File: config.mk
export PLATFORM = asap7
export DESIGN_NAME = fetch_sequencer
export DESIGN_NICKNAME = d
export VERILOG_FILES = /design/src/rtl/fetch_sequencer.sv
export SDC_FILE = /design/constraint.sdc
export NUM_CORES = 1
export LEC_CHECK = 0
export ABC_CLOCK_PERIOD_IN_PS = 1351
export BUFFER_PORTS_ARGS = -buffer_cell BUFx3_ASAP7_75t_R
export CAP_MARGIN = 20
export CORE_ASPECT_RATIO = 2
export CORE_MARGIN = 1
export CORE_UTILIZATION = 45
export CORNER = TC
export CTS_BUF_LIST = BUFx4_ASAP7_75t_R
export DETAILED_ROUTE_END_ITERATION = 8
export GPL_ROUTABILITY_DRIVEN = 0
export PLACE_DENSITY = 0.67
export SLEW_MARGIN = 20
export SYNTH_ARGS = -nofsm -noshare
export SYNTH_HDL_FRONTEND = slang
export SYNTH_SLANG_ARGS = --single-unit
File: constraint.sdc
# times in ps, capacitances in fF
create_clock -name clk -period 1351 [get_ports clk]
set_input_delay 202.65 -clock clk [delete_from_list [all_inputs] [get_ports clk]]
set_output_delay 202.65 -clock clk [all_outputs]
set_load 3 [all_outputs]
File: src/rtl/fetch_sequencer.sv
// Instruction-fetch controller: owns the PC, drives the instruction-memory word
// address and hands fetched {pc, instr} pairs to decode through a 2-entry buffer.
module fetch_sequencer #(
    parameter logic [31:0] RESET_PC   = 32'h0000_0000,
    parameter int unsigned IMEM_WORDS = 256
) (
    input  logic        clk,
    input  logic        reset,
    input  logic        fetch_en,
    output logic [31:0] imem_addr,
    input  logic [31:0] imem_rdata,
    input  logic        redirect_valid,
    input  logic [31:0] redirect_pc,
    output logic        if_valid,
    output logic [31:0] if_instr,
    output logic [31:0] if_pc,
    input  logic        id_ready,
    output logic        fetch_err,
    output logic [31:0] err_pc
);

    localparam int unsigned W  = 32;
    localparam int unsigned CW = 2;

    // Architectural state: PC, buffer (entry 0 is the head), sticky error.
    logic [W-1:0]  r_pc;
    logic [CW-1:0] r_count;
    logic [W-1:0]  r_pc0, r_in0, r_pc1, r_in1;
    logic          r_fetch_err;
    logic [W-1:0]  r_err_pc;

    logic [W-1:0]  w_word;
    logic          w_legal;
    logic          w_redirect;
    logic          w_can_fetch;
    logic          w_pop;
    logic          w_push;
    logic          w_trap;
    logic [CW-1:0] w_fill;

    logic [W-1:0]  w_pc_n;
    logic [CW-1:0] w_count_n;
    logic [W-1:0]  w_pc0_n, w_in0_n, w_pc1_n, w_in1_n;
    logic          w_err_n;
    logic [W-1:0]  w_err_pc_n;

    // Address, legality and handshake qualifiers; a redirect under error is ignored.
    always_comb begin
        w_word      = {2'b00, r_pc[W-1:2]};
        w_legal     = (r_pc[1:0] == 2'b00) && (w_word < W'(IMEM_WORDS));
        w_redirect  = redirect_valid && !r_fetch_err;
        w_can_fetch = fetch_en && !redirect_valid && !r_fetch_err;
        w_pop       = (r_count != '0) && id_ready && !w_redirect;
        w_push      = w_can_fetch && w_legal && ((r_count != CW'(2)) || w_pop);
        w_trap      = w_can_fetch && !w_legal;
        w_fill      = r_count - CW'(w_pop);
    end

    // Next-state: redirect flushes and reloads; otherwise pop shifts, push fills the first free slot.
    always_comb begin
        w_pc_n     = r_pc;
        w_count_n  = r_count;
        w_pc0_n    = r_pc0;
        w_in0_n    = r_in0;
        w_pc1_n    = r_pc1;
        w_in1_n    = r_in1;
        w_err_n    = r_fetch_err;
        w_err_pc_n = r_err_pc;
        if (w_redirect) begin
            w_count_n = '0;
            w_pc_n    = redirect_pc;
        end else begin
            if (w_trap) begin
                w_err_n    = 1'b1;
                w_err_pc_n = r_pc;
            end
            if (w_pop) begin
                w_pc0_n = r_pc1;
                w_in0_n = r_in1;
            end
            if (w_push) begin
                w_pc_n = r_pc + W'(4);
                if (w_fill == '0) begin
                    w_pc0_n = r_pc;
                    w_in0_n = imem_rdata;
                end else begin
                    w_pc1_n = r_pc;
                    w_in1_n = imem_rdata;
                end
            end
            w_count_n = w_fill + CW'(w_push);
        end
    end

    // State register with asynchronous reset.
    always_ff @(posedge clk or posedge reset) begin
        if (reset) begin
            r_pc        <= RESET_PC;
            r_count     <= '0;
            r_pc0       <= '0;
            r_in0       <= '0;
            r_pc1       <= '0;
            r_in1       <= '0;
            r_fetch_err <= 1'b0;
            r_err_pc    <= '0;
        end else begin
            r_pc        <= w_pc_n;
            r_count     <= w_count_n;
            r_pc0       <= w_pc0_n;
            r_in0       <= w_in0_n;
            r_pc1       <= w_pc1_n;
            r_in1       <= w_in1_n;
            r_fetch_err <= w_err_n;
            r_err_pc    <= w_err_pc_n;
        end
    end

    // Outputs decode directly from registers; an empty buffer reads as zero.
    assign imem_addr = w_word;
    assign if_valid  = (r_count != '0);
    assign if_pc     = if_valid ? r_pc0 : '0;
    assign if_instr  = if_valid ? r_in0 : '0;
    assign fetch_err = r_fetch_err;
    assign err_pc    = r_err_pc;

endmodule

==> results.md, run 1 <==
* Switch share at 39.0%
* Wirelength per Cell at 2.06 µm
* Synth top area share at 54.6%
* Post-CTS Setup Repair Bufs at 0
* Max VDD drop at 1030 µV
* Fin crit share at 46.5%
* Rows at 90
* Crit. End Element: flip-flop
* Core Region at 297 µm²
* Tot Pwr at 0.594 mW
* Worst Path Max Fanout at 66
* #FFs+latches synth at 195
* Pwr per Cell Area at 3610 nW/µm²
* Hold Crit Class: flip-flop to flip-flop
* FF+latch area at 73.9 µm²
* Clk sinks at 195
* Final Hold Viols at 0
* Worst R2R Setup Slack at 722 ps
* CP top delay family: simple AND/OR/NAND/NOR gates
* ANT nets after route at 0
* Tmin final at 629 ps
* CTS tree: built
* Cells after synthesis at 855
* Wire length of the first global-routing pass at 4450 µm
* Clock latency on the worst-skew pair at 83 ps
* Status: completed
* Clock Path Buffers at 2
* Worst-path clk slew at 31 ps
* Worst r2r path cells at 8
* Syn. warnings at 1
* Hold depth at 1
* RSZ-0062 raised after global routing: false
* Worst r2r dst: r_in1[14]
* GR Util All Layers at 9.24%
* Area leader, netlist: DFFASRHQNx1
* Starting Density at 45.6%
* Reg-to-reg critical path startpoint: r_count[0]
* CTS hold repair buffers at 0
* Switching pwr at 0.232 mW
* Synth cell types at 31
* Die height at 26.5 µm
* WS Path Type: flip-flop to flip-flop
* Fmax at 1.59 GHz
* Worst slew pin tran at 246 ps
* Crit-path max cell delay at 103 ps
* Num CTS Buffers at 17
* Startpoint Class: flip-flop
* Area contributors post-synth: DFFASRHQNx1 (55%), OA21x2 (6.1%), AO21x1 (5.9%), NOR2x1 (5.8%), AOI211x1 (5.2%)
* Min-delay src: r_pc1[23]
* Post-Syn Area at 135 µm²
* Max Slew Vio Count at 0
* Total Wirelength at 2830 µm
* Vias at 8880
* Sequential cell area fraction in the yosys report at 54.6%
* Data required, critical path at 1414 ps
* CP cell instances: AND2x4, INVx3, AND3x4, OA21x2, OR3x1, BUFx3, NAND2x1, OA21x2
* Pin count of the biggest net entering global routing at 114
* Ant. Diodes at 0
* Gr ovfl total at 0
* Die area at 378 µm²
* Reg power frac at 39.1%
* Clock Skews at 8.15 ps
* Rel. slew slack at 23.2%
* Number of DRC markers in iteration 0 at 193
* Num ports at 199
* # Max-Cap Violations at 0
* Clock power frac at 15.6%
* Logic pwr share at 45.3%
* Via-to-Cell Ratio at 6.46
* Hold slack at 50.3 ps
* Ratio of cells with drive above 1 in the final layout at 32.4%
* HPWL after DPL at 2010 µm
* Area growth from synthesis to layout at 21.4%
* Synth Area per Inst at 0.158 µm²
* Post-CTS Resized at 0
* CTS H-tree lvls at 4
* Arrival @ worst endpoint at 691 ps
* Pre-antenna DRT Iters at 4
* Most used cell, CP: OA21x2
* Final setup TNS at 0 ps
* Cell Int Power at 0.362 mW
* Multi-input combinational cell area at 50.8 µm²
* Worst path bufs/invs at 2
* # setup viols final at 0
* Static leakage at 121 nW
* Vias in the first global route at 8267
* Drt drc at 0
* FILL cells at 1580
* Root Buffer: BUFx4
* Number of port buffers at 196
* Die W at 14.3 µm
* CP max-delay cell: OR3x1
* # nets final at 1250
* Hold path endpoint: r_pc0[23]
## power by group through the flow
stage / Clock [mW] / Combinational [mW] / Sequential [mW]
after floorplan: 0 / 0.188 / 0.234
after global placement: 0 / 0.269 / 0.238
after detailed placement: 0 / 0.270 / 0.238
after CTS: 0.0945 / 0.271 / 0.233
after global routing: 0.0992 / 0.282 / 0.234
final: 0.0927 / 0.269 / 0.232
## flip-flops by register name (all words and copies together), names as in the netlist
name and count:
fetch_err 1, err_pc 32, r_in1 32, r_pc 32, r_in0 32, r_pc1 32
r_pc0 32, r_count 2
## cells by family after synthesis
| kind of cell | after synthesis | synth area share, % |
|---|---|---|
| buffers and inverters | 164 | 7.74 |
| flip-flops | 195 | 54.6 |
| other | 2 | 0.0647 |
| AND/OR/NAND/NOR | 238 | 15.9 |
| XOR/XNOR | 7 | 0.830 |
| AO/OA/AOI/OAI | 249 | 20.9 |
## worst max path at each step
| stage | startpoint | endpoint | cells past startpoint |
|---|---|---|---|
| finish | r_count[0] | r_in1[14] | 8 |
| floorplan | reset | err_pc[0] | 1 |
| global placement | redirect_valid | r_in1[16] | 8 |
| detailed placement | redirect_valid | r_in1[14] | 8 |
| CTS | r_count[0] | r_in1[12] | 8 |
| global route | r_count[0] | r_in1[26] | 8 |
## cell type report
class / instances / share of cell area, %
Sequential cell: 195 / 45.0
Multi-Input combinational cell: 494 / 30.9
Timing Repair Buffer: 206 / 11.4
Tie cell: 197 / 5.24
Tap cell: 180 / 3.19
Inverter: 70 / 1.91
Clock buffer: 19 / 1.18
Clock inverter: 13 / 1.13
## cells in the mapped netlist
cell type and n:
DFFASRHQNx1 195, XNOR2x2 7, AOI21x1 2, AND2x2 46, BUFx6f 4, NOR3x1 1, OR5x1 1, NOR2x1 89
AND2x4 1, TIEHIx1 1, AND5x1 4, OA21x2 81, OAI21x1 3, OR3x1 7, OAI22x1 24, NAND3x1 2
OA211x2 4, AOI211x1 40, AND4x1 5, TIELOx1 1, OR4x1 4, NAND2x1 50, INVx3 1, BUFx3 16
BUFx2 74, AND3x4 1, AO32x1 3, AO21x1 92, INVx1 69, OR2x2 7, AND3x1 20
## metrics by stage
stage / cell area [µm²] / cells / setup WS (ps) / utilization, %
detailed placement: 160 / 1340 / 668 / 53.8
floorplan: 144 / 1050 / 614 / -
global placement: 160 / 1340 / 670 / 53.8
finish: 164 / 1374 / 722 / 55.4
global route: 164 / 1374 / 704 / 55.4
CTS: 163 / 1372 / 733 / 55.1
## metal layers
layer / vias to the layer above / GRT usage, % / wire (µm)
M1: 3252 / - / -
M2: 5026 / 19.5 / 1010
M3: 528 / 19.4 / 1480
M4: 74 / 3.73 / 268
M5: 0 / 2.60 / 75
M6: 0 / 0 / 0
M7: - / 0 / 0
## cells in the final DEF, fill, tap and decap left out, types with 4 or more instances in the layout
cell type	instances
AND2x2	46
AND3x1	20
AND4x1	5
AND5x1	4
AO21x1	92
AOI211x1	40
BUFx3	203
BUFx4	19
DFFASRHQNx1	195
INVx1	68
INVx4	4
NAND2x1	50
NOR2x1	89
OA211x2	4
OA21x2	81
OAI22x1	24
OR2x2	7
OR3x1	7
OR4x1	4
TIEHIx1	195
XNOR2x2	7
(Power assumes the default switching activity.)
==> inputs of run 2 (changes only) <==
ABC_CLOCK_PERIOD_IN_PS = 530   (was 1351)
PLACE_DENSITY = 0.7   (was 0.67)
clock period = 530 ps   (was 1351 ps; I/O delays follow)
==> results.md, run 2 (synthesis results as in run 1) <==
* Gr ovfl total at 0
* Reg power frac at 39.4%
* Core Region at 297 µm²
* Clock latency on the worst-skew pair at 81 ps
* Data required, critical path at 451 ps
* Final setup TNS at 0 ps
* Routed wl M4 at 258 µm
* CTS tree: built
* Post-CTS Resized at 0
* Crit. End Element: output port
* Max VDD drop at 3220 µV
* Status: completed
* Fin cells at 1378
* Number of port buffers at 196
* Startpoint Class: flip-flop
* Fin crit share at 90.0%
* CTS H-tree lvls at 4
* Hold slack at 4.15 ps
* Cell Int Power at 0.915 mW
* Switching pwr at 0.581 mW
* Worst-path clk slew at 29 ps
* Die W at 14.3 µm
* Wire length on M2 at 991 µm
* CP cell instances: AND2x4, BUFx3, NOR2x1, BUFx3
* Final Hold Viols at 0
* Ratio of cells with drive above 1 in the final layout at 32.6%
* Arrival @ worst endpoint at 397 ps
* Rel. slew slack at 27.0%
* Post-CTS Setup Repair Bufs at 0
* Pwr per Cell Area at 9130 nW/µm²
* Hold Crit Class: input port to asynchronous set/reset pin
* Vias in the first global route at 8367
* Clk sinks at 195
* Starting Density at 45.6%
* Pin count of the biggest net entering global routing at 98
* # placed instances at 1346
* Die height at 26.5 µm
* Wire length of the first global-routing pass at 4530 µm
* WS Path Type: flip-flop to output port
* Worst slew pin tran at 234 ps
* Area growth from synthesis to layout at 21.0%
* ANT nets after route at 0
* Utilization after layout at 55.2%
* M3 wire len at 1540 µm
* Fmax at 2.10 GHz
* Num CTS Buffers at 17
* Logic pwr share at 46.0%
* Num ports at 199
* CP max-delay cell: BUFx3
* Drt drc at 0
* Number of DRC markers in iteration 0 at 192
* CTS hold repair buffers at 0
* Clock Skews at 6.98 ps
* Wirelength per Cell at 2.08 µm
* Vias at 8829
* Max Slew Vio Count at 0
* Total Wirelength at 2860 µm
* Tot Pwr at 1.50 mW
* # nets final at 1255
* RSZ-0062 raised after global routing: false
* Static leakage at 121 nW
* Tmin final at 477 ps
* Ant. Diodes at 0
* Root Buffer: BUFx4
* Switch share at 38.8%
* FILL cells at 1594
* Commonest cells after routing, fill and taps aside: BUFx3 (204), DFFASRHQNx1 (195), TIEHIx1 (195)
* Die area at 378 µm²
* Crit-path max cell delay at 89 ps
* GR Util All Layers at 9.41%
* Rows at 90
* # Max-Cap Violations at 0
* Pre-antenna DRT Iters at 4
* Commonest non-fill, non-tap cell in the layout: BUFx3
* Worst Path Max Fanout at 47
* Most used cell, CP: BUFx3
* Clock Path Buffers at 2
* # setup viols final at 0
* Clock power frac at 14.6%
* Via-to-Cell Ratio at 6.41
* HPWL after DPL at 2090 µm
==> run 2: final timing paths <==
| path | start | to | slack [ps] | depth (start not counted) |
|---|---|---|---|---|
| worst min register to register | r_pc1[11] | r_pc0[11] | 52 | 1 |
| max in group asynchronous | reset | r_pc[0] | 404 | 3 |
| worst min-delay path | reset | r_in0[20] | 4 | 2 |
| worst max register to register | fetch_err | r_in1[18] | 71 | 7 |
| worst max-delay path | r_count[0] | if_instr[3] | 53 | 4 |
| min in group clk | redirect_pc[10] | r_pc[10] | 13 | 3 |
==> run 2: area by class of cell <==
type                       instances  area, µm²  share of cell area [%]
tie                              197       8.62                    5.26
tap                              180       5.25                    3.20
clock inverter                    12      0.860                   0.525
timing repair buffer             211       19.2                    11.7
clock buffer                      19       1.94                    1.18
multi-input combinational        494       50.8                    31.0
sequential                       195       73.9                    45.1
inverter                          70       3.15                    1.92
==> run 2: stage by stage <==
step / worst slack, ps / area [µm²]
2_1_floorplan: 192 / 144
4_1_cts: 48.7 / 163
3_3_place_gp: 97.7 / 161
6_report: 53.1 / 164
5_1_grt: 30.3 / 164
3_5_place_dp: 90.6 / 161
==> run 2: routing by layer <==
metal | up-vias | part of all wire (%) | GRT usage (%)
M1 | 3261 | - | -
M2 | 5035 | 35 | 19.0
M3 | 456 | 54 | 20.6
M4 | 77 | 9.0 | 4.02
M5 | 0 | 2.7 | 2.29
M6 | 0 | 0 | 0
M7 | - | 0 | 0
==> run 2: power groups by stage <==
stage	combinational [mW]	clock (mW)	sequential (mW)
detailed placement	0.695	0	0.603
global route	0.722	0.233	0.595
CTS	0.696	0.221	0.590
finish	0.689	0.218	0.589
floorplan	0.478	0	0.594
global placement	0.692	0	0.603
==> run 2: worst max-delay path, delay by kind of cell, from the launching register on <==
family	cells	cell delay (ps)
simple gates	2	89
buf+inv	2	120
flops	1	85
==> inputs of run 3 (changes only) <==
CORE_UTILIZATION = 52   (was 45)
PLACE_DENSITY = 0.79   (was 0.7)
==> results.md, run 3 (synthesis results as in run 1) <==
* CTS H-tree lvls at 4
* Clk sinks at 195
* Rel. slew slack at 36.8%
* Total Wirelength at 2820 µm
* Vias at 9162
* Max Slew Vio Count at 0
* Die W at 13.4 µm
* Clock power frac at 15.7%
* Number of DRC markers in iteration 0 at 274
* Pwr per Cell Area at 9220 nW/µm²
* CTS tree: built
* Worst slew pin tran at 202 ps
* Cell Int Power at 0.915 mW
* FILL cells at 1304
* GR Util All Layers at 10.5%
* Crit-path max cell delay at 90 ps
* Starting Density at 52.6%
* Switching pwr at 0.601 mW
* CP cell instances: BUFx3, NAND2x1, AND3x4, OA21x2, OR3x1, BUFx6f, NAND2x1, OA21x2
* Number of port buffers at 196
* Rows at 84
* Tmin final at 439 ps
* RSZ-0062 raised after global routing: false
* Startpoint Class: flip-flop
* Fin crit share at 82.9%
* Commonest non-fill, non-tap cell in the layout: BUFx3
* # setup viols final at 0
* Clock Path Buffers at 2
* Final setup TNS at 0 ps
* Pin count of the biggest net entering global routing at 76
* Drt drc at 0
* Commonest cells after routing, fill and taps aside: BUFx3 (205), DFFASRHQNx1 (195), TIEHIx1 (195)
* ANT nets after route at 0
* Die area at 333 µm²
* Vias in the first global route at 8539
* Hold Crit Class: input port to asynchronous set/reset pin
* Root Buffer: BUFx4
* Static leakage at 121 nW
* CP max-delay cell: DFFASRHQNx1
* Post-CTS Resized at 0
* Data required, critical path at 592 ps
* Clock latency on the worst-skew pair at 81 ps
* Arrival @ worst endpoint at 502 ps
* # Max-Cap Violations at 0
* # nets final at 1255
* Final Hold Viols at 0
* Tot Pwr at 1.52 mW
* Clock Skews at 6.56 ps
* Crit. End Element: flip-flop
* Ratio of cells with drive above 1 in the final layout at 32.7%
* CTS hold repair buffers at 0
* Worst R2R Setup Slack at 91 ps
* Wirelength per Cell at 2.06 µm
* Fmax at 2.28 GHz
* Switch share at 39.7%
* Post-CTS Setup Repair Bufs at 0
* Reg-to-reg critical path startpoint: fetch_err
* Worst-path clk slew at 33 ps
* Gr ovfl total at 0
* Worst r2r dst: r_in1[19]
* Worst Path Max Fanout at 38
* Max VDD drop at 2630 µV
* Reg power frac at 38.9%
* Wire length of the first global-routing pass at 4470 µm
* Area growth from synthesis to layout at 21.6%
* Core Region at 257 µm²
* Num ports at 199
* HPWL after DPL at 2030 µm
* Ant. Diodes at 0
* Pre-antenna DRT Iters at 3
* Num CTS Buffers at 17
* Die height at 24.8 µm
* Via-to-Cell Ratio at 6.70
* Logic pwr share at 45.4%
* WS Path Type: flip-flop to flip-flop
* Status: completed
* Worst r2r path cells at 8
## run 3: cell count changes in the layout (fill, tap and decap cells not counted), sizes merged
| cell | previous run | this run |
|---|---|---|
| INV | 82 | 80 |
| CKINVDC | 0 | 5 |
| BUF | 230 | 228 |
## run 3: cell type report
type                            count  area (µm²)  area share [%]
Sequential cell                   195        73.9            44.9
Multi-Input combinational cell    494        50.8            30.9
Timing Repair Buffer              211        18.8            11.4
Tie cell                          197        8.62            5.24
Tap cell                          168        4.90            2.98
Inverter                           70        3.15            1.91
Clock inverter                     15        2.52            1.53
Clock buffer                       17        1.74            1.05
## run 3: worst max-delay path by stage
stage	startpoint	endpoint	cells after the start
finish	fetch_err	r_in1[19]	8
global route	fetch_err	r_in1[15]	8
CTS	fetch_err	r_in1[12]	8
detailed placement	redirect_valid	r_pc0[16]	8
global placement	redirect_valid	r_pc0[21]	8
floorplan	reset	err_pc[0]	1
## run 3: power by group through the flow
stage	clock (mW)	sequential, mW	combinational, mW
after floorplan	0	0.594	0.478
after global placement	0	0.602	0.686
after detailed placement	0	0.604	0.691
after CTS	0.240	0.590	0.693
after global routing	0.252	0.595	0.717
final	0.239	0.590	0.688
## run 3: stage by stage
step	cells	hold slack, ps	instance area (µm²)	utilization [%]	setup slack (ps)
global route	1367	3.68	164	64.0	84.5
CTS	1367	7.72	164	64.0	100
finish	1367	10.2	164	64.0	90.5
detailed placement	1335	58.8	160	62.3	103
global placement	1335	59.1	160	62.3	110
floorplan	1050	56.3	144	-	192
## run 3: worst max-delay path, delay by kind of cell (launching register included)
family | cells | cell delay, ps
flops | 1 | 90
buf+inv | 2 | 102
simple gates | 4 | 156
compound gates | 2 | 54
## run 3: metal layers
| layer | global-route usage [%] | share of wire [%] | wire [µm] |
|---|---|---|---|
| M2 | 24.2 | 35 | 978 |
| M3 | 20.7 | 49 | 1390 |
| M4 | 4.08 | 14 | 382 |
| M5 | 2.74 | 2.6 | 72 |
| M6 | 0 | 0 | 0 |
| M7 | 0 | 0 | 0 |
